File: config.mk
export PLATFORM = ihp-sg13g2
export DESIGN_NAME = div8191_arbiter
export DESIGN_NICKNAME = d
export VERILOG_FILES = /design/src/rtl/div8191_arbiter.sv
export SDC_FILE = /design/constraint.sdc
export NUM_CORES = 1
export LEC_CHECK = 0
export BUFFER_PORTS_ARGS = -buffer_cell sg13g2_buf_2
export CAP_MARGIN = 20
export CORE_MARGIN = 25
export CORE_UTILIZATION = 50
export CTS_CLUSTER_SIZE = 5
export DETAILED_ROUTE_END_ITERATION = 6
export GPL_TIMING_DRIVEN = 0
export PLACE_DENSITY_LB_ADDON = 0.25
export SLEW_MARGIN = 10
export SYNTH_ARGS = -nofsm -noshare
export SYNTH_HDL_FRONTEND = slang
export SYNTH_SLANG_ARGS = --single-unit
File: constraint.sdc
create_clock -name clk -period 7.5 [get_ports clk]
set_clock_uncertainty 0.05 [all_clocks]
set_input_delay 0.75 -clock clk [delete_from_list [all_inputs] [get_ports clk]]
set_output_delay 0.75 -clock clk [all_outputs]
set_load 0.005 [all_outputs]
File: src/rtl/div8191_arbiter.sv
// Multi-requester divide-by-8191 unit: one shared datapath behind a 2-stage valid/ready pipeline.
// Optional feature: define DIV8191_ARB_RR_EN for round-robin arbitration (default is fixed priority).
module div8191_arbiter #(
  parameter int ID_W = 2
) (
  input  logic                       clk,
  input  logic                       rst,
  input  logic [(2**ID_W)-1:0]       req_valid,
  input  logic [32*(2**ID_W)-1:0]    req_x,
  output logic [(2**ID_W)-1:0]       req_ready,
  output logic                       res_valid,
  input  logic                       res_ready,
  output logic [19:0]                res_q,
  output logic [12:0]                res_r,
  output logic [ID_W-1:0]            res_id,
  output logic                       busy,
  output logic [15:0]                done_cnt
);

  localparam int NREQ = 2**ID_W;

  // x/8191 = x/2^13 * (1 + 2^-13 + ...); the two-term estimate undershoots by at most 2, fixed up below.
  function automatic logic [32:0] div8191(input logic [31:0] x);
    logic [19:0] q;
    logic [32:0] rem;
    logic        c;
    q   = 20'(x >> 13) + 20'(x >> 26);
    rem = {1'b0, x} - ({q, 13'd0} - {13'd0, q});
    for (int i = 0; i < 2; i++) begin
      c   = (rem >= 33'd8191);
      rem = c ? (rem - 33'd8191) : rem;
      q   = q + {19'd0, c};
    end
    return {q, rem[12:0]};
  endfunction

  logic              r_s1_v;
  logic [31:0]       r_s1_x;
  logic [ID_W-1:0]   r_s1_id;
  logic              r_s2_v;
  logic [19:0]       r_q;
  logic [12:0]       r_r;
  logic [ID_W-1:0]   r_id;
  logic [15:0]       r_done_cnt;

  logic              w_s2_load;
  logic              w_s1_accept;
  logic              w_gnt_any;
  logic [ID_W-1:0]   w_gnt_id;
  logic [ID_W-1:0]   w_start;
  logic [31:0]       w_sel_x;
  logic              w_hs;
  logic [32:0]       w_div;

`ifdef DIV8191_ARB_RR_EN
  logic [ID_W-1:0]   r_ptr;

  // Round-robin pointer holds the index after the last grant.
  always_ff @(posedge clk) begin
    if (rst) begin
      r_ptr <= '0;
    end else if (w_hs) begin
      r_ptr <= w_gnt_id + ID_W'(1);
    end
  end

  assign w_start = r_ptr;
`else
  assign w_start = '0;
`endif

  assign w_s2_load   = r_s1_v && (!r_s2_v || res_ready);
  assign w_s1_accept = !r_s1_v || w_s2_load;

  // Grant search from w_start, wrapping over all requesters.
  always_comb begin
    logic [ID_W-1:0] v_idx;
    logic            v_hit;
    w_gnt_any = 1'b0;
    w_gnt_id  = '0;
    v_idx     = '0;
    v_hit     = 1'b0;
    for (int i = 0; i < NREQ; i++) begin
      v_idx     = w_start + ID_W'(i);
      v_hit     = req_valid[v_idx] && !w_gnt_any;
      w_gnt_id  = v_hit ? v_idx : w_gnt_id;
      w_gnt_any = w_gnt_any | v_hit;
    end
  end

  // Dividend mux for the granted requester.
  always_comb begin
    w_sel_x = '0;
    for (int i = 0; i < NREQ; i++) begin
      w_sel_x = (w_gnt_id == ID_W'(i)) ? req_x[32*i +: 32] : w_sel_x;
    end
  end

  assign req_ready = (!rst && w_s1_accept && w_gnt_any)
                     ? ({{(NREQ-1){1'b0}}, 1'b1} << w_gnt_id) : '0;
  assign w_hs      = |(req_valid & req_ready);
  assign w_div     = div8191(r_s1_x);

  // Stage 1: accepted dividend and requester id.
  always_ff @(posedge clk) begin
    if (rst) begin
      r_s1_v  <= 1'b0;
      r_s1_x  <= 32'd0;
      r_s1_id <= '0;
    end else if (w_s1_accept) begin
      r_s1_v  <= w_hs;
      r_s1_x  <= w_sel_x;
      r_s1_id <= w_gnt_id;
    end
  end

  // Stage 2: registered result, held while downstream stalls.
  always_ff @(posedge clk) begin
    if (rst) begin
      r_s2_v <= 1'b0;
      r_q    <= 20'd0;
      r_r    <= 13'd0;
      r_id   <= '0;
    end else if (w_s2_load) begin
      r_s2_v <= 1'b1;
      r_q    <= w_div[32:13];
      r_r    <= w_div[12:0];
      r_id   <= r_s1_id;
    end else if (res_ready) begin
      r_s2_v <= 1'b0;
    end
  end

  // Delivered-result counter, wraps naturally at 16 bits.
  always_ff @(posedge clk) begin
    if (rst) begin
      r_done_cnt <= 16'd0;
    end else if (r_s2_v && res_ready) begin
      r_done_cnt <= r_done_cnt + 16'd1;
    end
  end

  assign res_valid = r_s2_v;
  assign res_q     = r_q;
  assign res_r     = r_r;
  assign res_id    = r_id;
  assign busy      = r_s1_v | r_s2_v;
  assign done_cnt  = r_done_cnt;

endmodule

==> results of run 1 <==
[synthesized netlist by cell type, drive strengths merged (9+ instances only)]
master    n
mux2     19
a21o     45
and3     13
xnor2    61
o21ai    77
nand3    50
buf     106
nor2     95
inv      44
dfrbpq   87
nor4     11
a221oi   85
or2      18
a21oi    66
nor3     28
nand2   104
nand3b    9
or3      13
a22oi    18
nand2b   12
nand4    16
and2     31
xor2     19
nor2b    10
[where the power goes]
part | total, mW | internal [mW] | switching (mW)
Clock | 0.473 | 0.323 | 0.150
Sequential | 0.686 | 0.675 | 0.0117
Combinational | 0.466 | 0.195 | 0.272
Total | 1.63 | 1.19 | 0.433
[state kept, by name (all words and copies together) (netlist names)]
name	flops
res_id	2
res_valid	1
done_cnt	16
res_r	13
r_s1_v	1
r_s1_id	2
res_q	20
r_s1_x	32
[final timing paths]
check,depth (start not counted),slack (ns),to
hold / removal,2,0.24,res_r[9]
setup / recovery,31,2.69,res_q[1]
setup reg to reg,31,2.69,res_q[1]
hold reg to reg,2,0.24,res_r[9]
[worst min-delay path, delay by kind of cell (launching register included)]
| kind | cells | cell delay, ns |
|---|---|---|
| DFF | 1 | 0.18 |
| AOI/OAI and AO/OA | 1 | 0.05 |
| and+or+nand+nor | 1 | 0.03 |
[area by class of cell]
type	count	area, sq um	share of cell area, %
Clock inverter	9	49.0	0.279
Tie cell	87	631	3.60
Inverter	44	240	1.36
Clock buffer	17	749	4.27
Multi-Input combinational cell	808	8520	48.5
Timing Repair Buffer	254	2190	12.5
Buffer	106	914	5.21
Sequential cell	87	4260	24.3
[metal layers]
metal   share of wire, %  vias to the layer above  global-route usage, %
Metal1                 -                     4432                      -
Metal2                42                     4107                   25.4
Metal3                50                      425                   20.0
Metal4               7.6                        6                  0.414
Metal5             0.037                        -                      0
[through the flow]
stage	instances	cell area, sq um
finish	1412	17600
global route	1412	17600
CTS	1412	17600
detailed placement	1386	16800
global placement	1322	16300
floorplan	1132	14600
[cells by family after synthesis]
logic type | after synthesis
DFF | 87
other | 1
buffers and inverters | 150
muxes | 19
and+or+nand+nor | 418
xor gates and xnor gates | 80
AOI/OAI and AO/OA | 291
==> metrics.txt, run 1 <==
pin count of the biggest net entering global routing=17; Metal3 WL=a little over 20000 um; Core Area=0.0271 sq mm; CTS Root Buffer Type=buf_8; CTS tree=built; GRT Util Overall=11.3%; violated checks=fanout limit; first-pass GRT wire length=60800 um; Peak VDD IR=2.02 mV; CP top delay family=buffers and inverters; final hold violation count=0; number of nets in the layout=1540; Critical Path Start Type=register; WL/cell=28.9 um; IO buf count=190; largest family of logic cells by synthesized area=simple AND/OR/NAND/NOR gates; DRC viols=0; Post-CTS Setup Bufs=0; Distinct cells, synth=35; CP dominant cell by count=buf_1; worst path buffer plus inverter count=13; # fillers=1469; yosys warns=1; CP endpoint kind=register; max-fanout violation count=1; min-delay src=res_r[9]; crit path max-delay cell type=xnor2_1; Die ar.=0.0471 sq mm; Metal2 wire length=about 17000 um; most frequent cells in the layout=buf_2 (205), buf_1 (145), nand2_1 (102), nor2_1 (91); initial antenna violation count=0; CTS Sinks=87; die span in y=217 um; Layout Utilization=64.8%; post_cts resized=0; Cells after Synth=1046; Via Count=8970; Tmin final=4.81 ns; XOR/XNOR Fraction of Synth Area=about 8.3%; clk slew on worst S/H paths=0.03 ns; final worst slack=2.69 ns; complex-gate fraction of the synthesized area=23.7%; Synth Register Bits=87; Max clock buf depth=2; Worst R2R Start=r_s1_x[27]; pre-CTS setup slack=2.82 ns; Synth area leader=dfrbpq_1; Initial Utilization=51.5%; Synth Area per Inst=13.3 sq um; hold-fix buffers at CTS=0; part of the Yosys area used for sequential elements=a little under a third; post-route setup TNS=0 ns; Num CTS Buffers=17; worst hold path class=register to register; Post-synth top flop=dfrbpq_1; DR iter-0 viols=just under 800; crit path kind=register to register; share of layout cells above drive strength 1=~17%; Post-Syn Area=0.0139 sq mm; die width=217 um; RSZ-0062 raised after global routing=no; total power=1.63 mW; mux cell area share after synthesis=~2.5%; post-route ant nets=0; commonest non-fill, non-tap cell in the layout=buf_2; crit-path max FO=8; GR Overflow Total=0; post-synth top area share=30.6%; fmax=0.208 GHz; Pwr per Cell Area=between 90 and 100 mW/mm^2; status=finished, violations left; delay of the slowest critical-path stage=0.28 ns; Syn-to-layout area delta=25.9%; final cycle utilization of the critical path=64.1%; fin. max-slew vios=0; CP startpoint=r_s1_x[27]; post-synthesis simple-gate area fraction=26.6%; vias in the first global route=8744; Max-Cap Viols=0; ant diodes=0; Top Ports=192; measured slew at the worst slew-check pin=between 0.3 and 0.4 ns; final setup fails=0; Worst EP arrival=4.93 ns; vias per cell=~6.4; FP Rows=43; total leakage power=a little under 700 nW; Crit path required time=approximately 7.6 ns; Max-slew headroom=~85%; top cells by area, synth=dfrbpq_1 (31%), a221oi_1 (8.8%), xnor2_1 (6.3%); worst skew pair latency=about 0.3 ns; # Taps=0; number of H-tree levels=4; detailed placement HPWL=35000 um; Metal4 routed WL=about 3100 um; Final Wtd Congestion=approximately 0.63; final WL=a little over 40000 um; worst hold slack=between 0.2 and 0.25 ns; 1st-pass router iterations=5
No activity file was read; power rests on OpenSTA's default activity.
==> inputs of run 2 (changes only) <==
clock period = 5.01 ns   (was 7.5 ns; I/O delays follow)
==> metrics.txt, run 2 (same netlist as run 1, synthesis figures left out) <==
share of layout cells above drive strength 1=17.3% (was 17.2%); WL/cell=29.0 um (was 28.9 um); CP dominant cell by count=buf_1 (unchanged); violated checks=fanout limit (unchanged); CP endpoint kind=register (unchanged); RSZ-0062 raised after global routing=no (unchanged); crit path max-delay cell type=buf_1 (was xnor2_1); IO buf count=190 (unchanged); final hold violation count=0 (unchanged); total leakage power=684 nW (was 686 nW); max-fanout violation count=1 (unchanged); CP top delay family=buffers and inverters (unchanged); first-pass GRT wire length=60800 um (unchanged); die width=217 um (unchanged); Worst EP arrival=4.74 ns (was 4.93 ns); Layout Utilization=64.9% (was 64.8%); worst hold path class=register to register (unchanged); worst path buffer plus inverter count=13 (unchanged); crit path kind=register to register (unchanged); DR iter-0 viols=807 (was 778); ant diodes=0 (unchanged); Initial Utilization=51.5% (unchanged); FP Rows=43 (unchanged); vias in the first global route=8744 (unchanged); detailed placement HPWL=35000 um (unchanged); CP startpoint=r_s1_x[27] (unchanged); CTS Sinks=87 (unchanged); final setup fails=0 (unchanged); CTS Root Buffer Type=buf_8 (unchanged); Worst R2R Setup Slack=0.39 ns (was 2.69 ns); final WL=41000 um (was 40900 um); delay of the slowest critical-path stage=0.21 ns (was 0.28 ns); Num CTS Buffers=17 (unchanged); post-route setup TNS=0 ns (unchanged); worst skew pair latency=0.30 ns (about the same); min-delay src=res_r[9] (unchanged); total power=2.44 mW (was 1.63 mW); Worst R2R Start=r_s1_x[27] (unchanged); DRC viols=0 (unchanged); Top Ports=192 (unchanged); crit-path max FO=8 (unchanged); Max clock buf depth=2 (unchanged); # fillers=1471 (was 1469); Core Area=0.0271 sq mm (unchanged); Syn-to-layout area delta=26.0% (was 25.9%); Crit path required time=5.13 ns (was 7.62 ns); pin count of the biggest net entering global routing=17 (unchanged); fin cells=1414 (was 1412); final cycle utilization of the critical path=92.3% (was 64.1%); number of H-tree levels=4 (unchanged); fmax=0.216 GHz (was 0.208 GHz); Critical Path Start Type=register (unchanged); commonest non-fill, non-tap cell in the layout=buf_2 (unchanged); Hold Path Depth=2 (unchanged); flip-flop count of the largest register after layout=32 (unchanged); post-route ant nets=0 (unchanged); # Taps=0 (unchanged); Pwr per Cell Area=139 mW/mm^2 (was 92.6 mW/mm^2); number of nets in the layout=1542 (was 1540); CTS tree=built (unchanged); die span in y=217 um (unchanged); Biggest register=r_s1_x (unchanged); fin. max-slew vios=0 (unchanged); FF-to-FF path depth=31 (unchanged); Die ar.=0.0471 sq mm (unchanged); Tmin final=4.62 ns (was 4.81 ns); GR Overflow Total=0 (unchanged); Max-Cap Viols=0 (unchanged); Final Wtd Congestion=0.634 (unchanged); vias per cell=6.31 (was 6.35); status=finished, violations left (unchanged); Via Count=8926 (was 8970); most frequent cells in the layout=buf_2 (205), buf_1 (147), nand2_1 (101), nor2_1 (91) (was buf_2 (205), buf_1 (145), nand2_1 (102), nor2_1 (91)); measured slew at the worst slew-check pin=0.372 ns (was 0.375 ns); initial antenna violation count=0 (unchanged); Max-slew headroom=85.1% (was 85.0%); FF-to-FF End=res_q[1] (unchanged); area taken by multi-input logic gates=0.00853 sq mm (was 0.00852 sq mm); worst hold slack=0.241 ns (was 0.240 ns); clk slew on worst S/H paths=0.03 ns (about the same); Peak VDD IR=3.03 mV (was 2.02 mV); Min-Delay Endpoint=res_r[9] (unchanged); 1st-pass router iterations=5 (unchanged); GRT Util Overall=11.3% (unchanged); Placed Cells=1386 (unchanged); register area=0.00426 sq mm (unchanged)
run 2: power breakdown:
group	switching, mW	internal, mW
registers	0.0175	1.01
clock network	0.225	0.483
logic	0.410	0.293
total	0.652	1.79
run 2: cell type report:
type | instances | area share [%]
Tie cell | 87 | 3.59
Multi-Input combinational cell | 808 | 48.5
Clock buffer | 17 | 4.26
Sequential cell | 87 | 24.3
Clock inverter | 9 | 0.279
Inverter | 44 | 1.36
Timing Repair Buffer | 256 | 12.5
Buffer | 106 | 5.20
run 2: metal layers:
| metal | track usage [%] | vias to the layer above | share of wire (%) | wire length [um] |
|---|---|---|---|---|
| Metal1 | - | 4438 | - | - |
| Metal2 | 25.4 | 4104 | 43 | 17600 |
| Metal3 | 20.0 | 378 | 50 | 20600 |
| Metal4 | 0.414 | 6 | 6.9 | 2840 |
| Metal5 | 0 | - | 0.037 | 15 |
run 2: worst max path at each step:
stage | endpoint | depth (start not counted)
3_5_place_dp | res_q[1] | 31
4_1_cts | res_q[1] | 31
6_report | res_q[1] | 31
5_1_grt | res_q[1] | 30
2_1_floorplan | res_q[15] | 26
3_3_place_gp | res_q[7] | 26
run 2: through the flow:
step,setup slack (ns),area [sq um]
2_1_floorplan,1.55,14600
3_3_place_gp,1.01,16300
3_5_place_dp,0.329,16800
4_1_cts,0.299,17600
5_1_grt,0.0582,17600
6_report,0.387,17600
run 2: timing repair:
action | 4_1_cts | 5_1_grt
setup buffers | 0 | 2
hold buffers | 0 | 0
endpoints found under the setup margin | 0 | 5
resized for setup | 0 | 1
run 2: worst register-to-register path, delay by kind of cell (launching register included):
kind	cells	stage delay (ns)
compound gates	12	1.56
buf+inv	13	2.00
flops	1	0.20
simple gates	4	0.46
xor+xnor	2	0.27
==> inputs of run 3 (changes only) <==
CELL_PAD_IN_SITES_DETAIL_PLACEMENT = 0   (was not set)
CELL_PAD_IN_SITES_GLOBAL_PLACEMENT = 1   (was not set)
CORE_UTILIZATION = 43   (was 50)
SLEW_MARGIN = 20   (was 10)
==> metrics.txt, run 3 (same netlist as run 1, synthesis figures left out) <==
Initial Utilization=43.7% (was 51.5%); 1st-pass router iterations=5 (unchanged); max-fanout violation count=1 (unchanged); commonest non-fill, non-tap cell in the layout=buf_2 (unchanged); min-delay src=res_q[11] (was res_r[9]); GR Overflow Total=0 (unchanged); total leakage power=975 nW (was 684 nW); Finished Cell Area=0.0176 sq mm (about the same); measured slew at the worst slew-check pin=0.398 ns (was 0.372 ns); Via Count=8752 (was 8926); number of H-tree levels=4 (unchanged); final WL=42600 um (was 41000 um); Worst R2R Setup Slack=0.27 ns (was 0.39 ns); CP startpoint=r_s1_x[26] (was r_s1_x[27]); DRC viols=0 (unchanged); vias in the first global route=8897 (was 8744); FF-to-FF End=res_q[1] (unchanged); number of nets in the layout=1542 (unchanged); post-route setup TNS=0 ns (unchanged); clk slew on worst S/H paths=0.03 ns (about the same); Hold Path Depth=2 (unchanged); FP Rows=47 (was 43); pre-CTS setup slack=0.249 ns (was 0.329 ns); vias per cell=6.19 (was 6.31); die width=230 um (was 217 um); Final Wtd Congestion=0.594 (was 0.634); post-route ant nets=0 (unchanged); Die ar.=0.0529 sq mm (was 0.0471 sq mm); status=finished, violations left (unchanged); fin cells=1414 (unchanged); IO buf count=190 (unchanged); Max-Cap Viols=0 (unchanged); DR iter-0 viols=706 (was 807); crit-path max FO=8 (unchanged); pin count of the biggest net entering global routing=17 (unchanged); crit path kind=register to register (unchanged); final cycle utilization of the critical path=94.6% (was 92.3%); worst hold path class=register to register (unchanged); Biggest register=r_s1_x (unchanged); Peak VDD IR=9.12 mV (was 3.03 mV); Tmin final=4.74 ns (was 4.62 ns); Area after DPL=0.0168 sq mm (unchanged); Worst R2R Start=r_s1_x[26] (was r_s1_x[27]); WL/cell=30.1 um (was 29.0 um); fin. max-slew vios=0 (unchanged); hold-fix buffers at CTS=0 (unchanged); Num CTS Buffers=17 (unchanged); Max-slew headroom=84.1% (was 85.1%); FF-to-FF path depth=30 (was 31); share of layout cells above drive strength 1=17.3% (about the same); Pwr per Cell Area=140 mW/mm^2 (was 139 mW/mm^2); CTS Sinks=87 (unchanged); final setup fails=0 (unchanged); most frequent cells in the layout=buf_2 (205), buf_1 (147), nand2_1 (101), nor2_1 (90) (was buf_2 (205), buf_1 (147), nand2_1 (101), nor2_1 (91)); delay of the slowest critical-path stage=0.29 ns (was 0.21 ns); Max clock buf depth=2 (unchanged); final worst slack=0.272 ns (was 0.387 ns); detailed placement HPWL=35900 um (was 35000 um); Core Area=0.0319 sq mm (was 0.0271 sq mm); final hold violation count=0 (unchanged); die span in y=230 um (was 217 um); Top Ports=192 (unchanged); Crit path required time=5.14 ns (was 5.13 ns); CTS tree=built (unchanged); CP endpoint kind=register (unchanged); crit path max-delay cell type=a221oi_1 (was buf_1); worst skew pair latency=0.31 ns (was 0.30 ns); ant diodes=0 (unchanged); Placed Cells=1386 (unchanged); initial antenna violation count=0 (unchanged); GRT Util Overall=10.6% (was 11.3%); Layout Utilization=55.1% (was 64.9%); CP dominant cell by count=buf_1 (unchanged); Worst EP arrival=4.87 ns (was 4.74 ns); fmax=0.211 GHz (was 0.216 GHz); flip-flop count of the largest register after layout=32 (unchanged); # Taps=0 (unchanged); first-pass GRT wire length=62300 um (was 60800 um); CTS Root Buffer Type=buf_8 (unchanged); Critical Path Start Type=register (unchanged); violated checks=fanout limit (unchanged); Syn-to-layout area delta=26.0% (about the same); Min-Delay Endpoint=res_q[11] (was res_r[9])
-- run 3: cell types whose count changed in the layout (fill, tap and decap cells not counted) --
cell	delta
nor2_1	-1
nor2_2	+1
-- run 3: stage by stage --
stage	hold slack [ns]	total power [mW]
floorplan	0.224	1.50
global placement	0.228	1.70
detailed placement	0.238	1.73
CTS	0.247	2.46
global route	0.259	2.58
finish	0.244	2.46
-- run 3: how the worst max path moves through the flow --
| stage | to | slack, ns | cells past startpoint |
|---|---|---|---|
| CTS | res_q[1] | 0.24 | 29 |
| global placement | res_q[15] | 0.89 | 26 |
| floorplan | res_q[15] | 1.55 | 26 |
| detailed placement | res_q[1] | 0.25 | 29 |
| global route | res_q[1] | -0.02 | 31 |
| finish | res_q[1] | 0.27 | 30 |
-- run 3: report_power, final --
| group | internal, mW | switching [mW] |
|---|---|---|
| sequential | 1.01 | 0.0176 |
| combinational | 0.293 | 0.417 |
| clock | 0.484 | 0.239 |
-- run 3: timing repair --
action	in CTS	in global routing
resized for setup	0	2
endpoints found under the setup margin	0	12
setup buffers	0	2
-- run 3: routing by layer --
layer   up-vias  GRT usage, %  share of wire [%]  wire length, um
Metal5        -             0               0.12               51
Metal4        6         0.184                3.4             1450
Metal3      246          19.4                 51            21900
Metal2     4072          23.3                 45            19200
Metal1     4428             -                  -                -
-- run 3: area by class of cell --
class | count | area [sq um]
Timing Repair Buffer | 256 | 2200
Buffer | 106 | 914
Sequential cell | 87 | 4260
Fill cell | 1894 | 14300
Multi-Input combinational cell | 808 | 8530
Tie cell | 87 | 631
Clock buffer | 17 | 749
Inverter | 44 | 240
Clock inverter | 9 | 49.0
-- run 3: critical path, delay by kind of cell (launching register included) --
kind	cells	cell delay, ns
and+or+nand+nor	4	0.70
xor gates and xnor gates	1	0.09
buffers and inverters	12	1.78
AOI/OAI and AO/OA	13	1.82
DFF	1	0.18
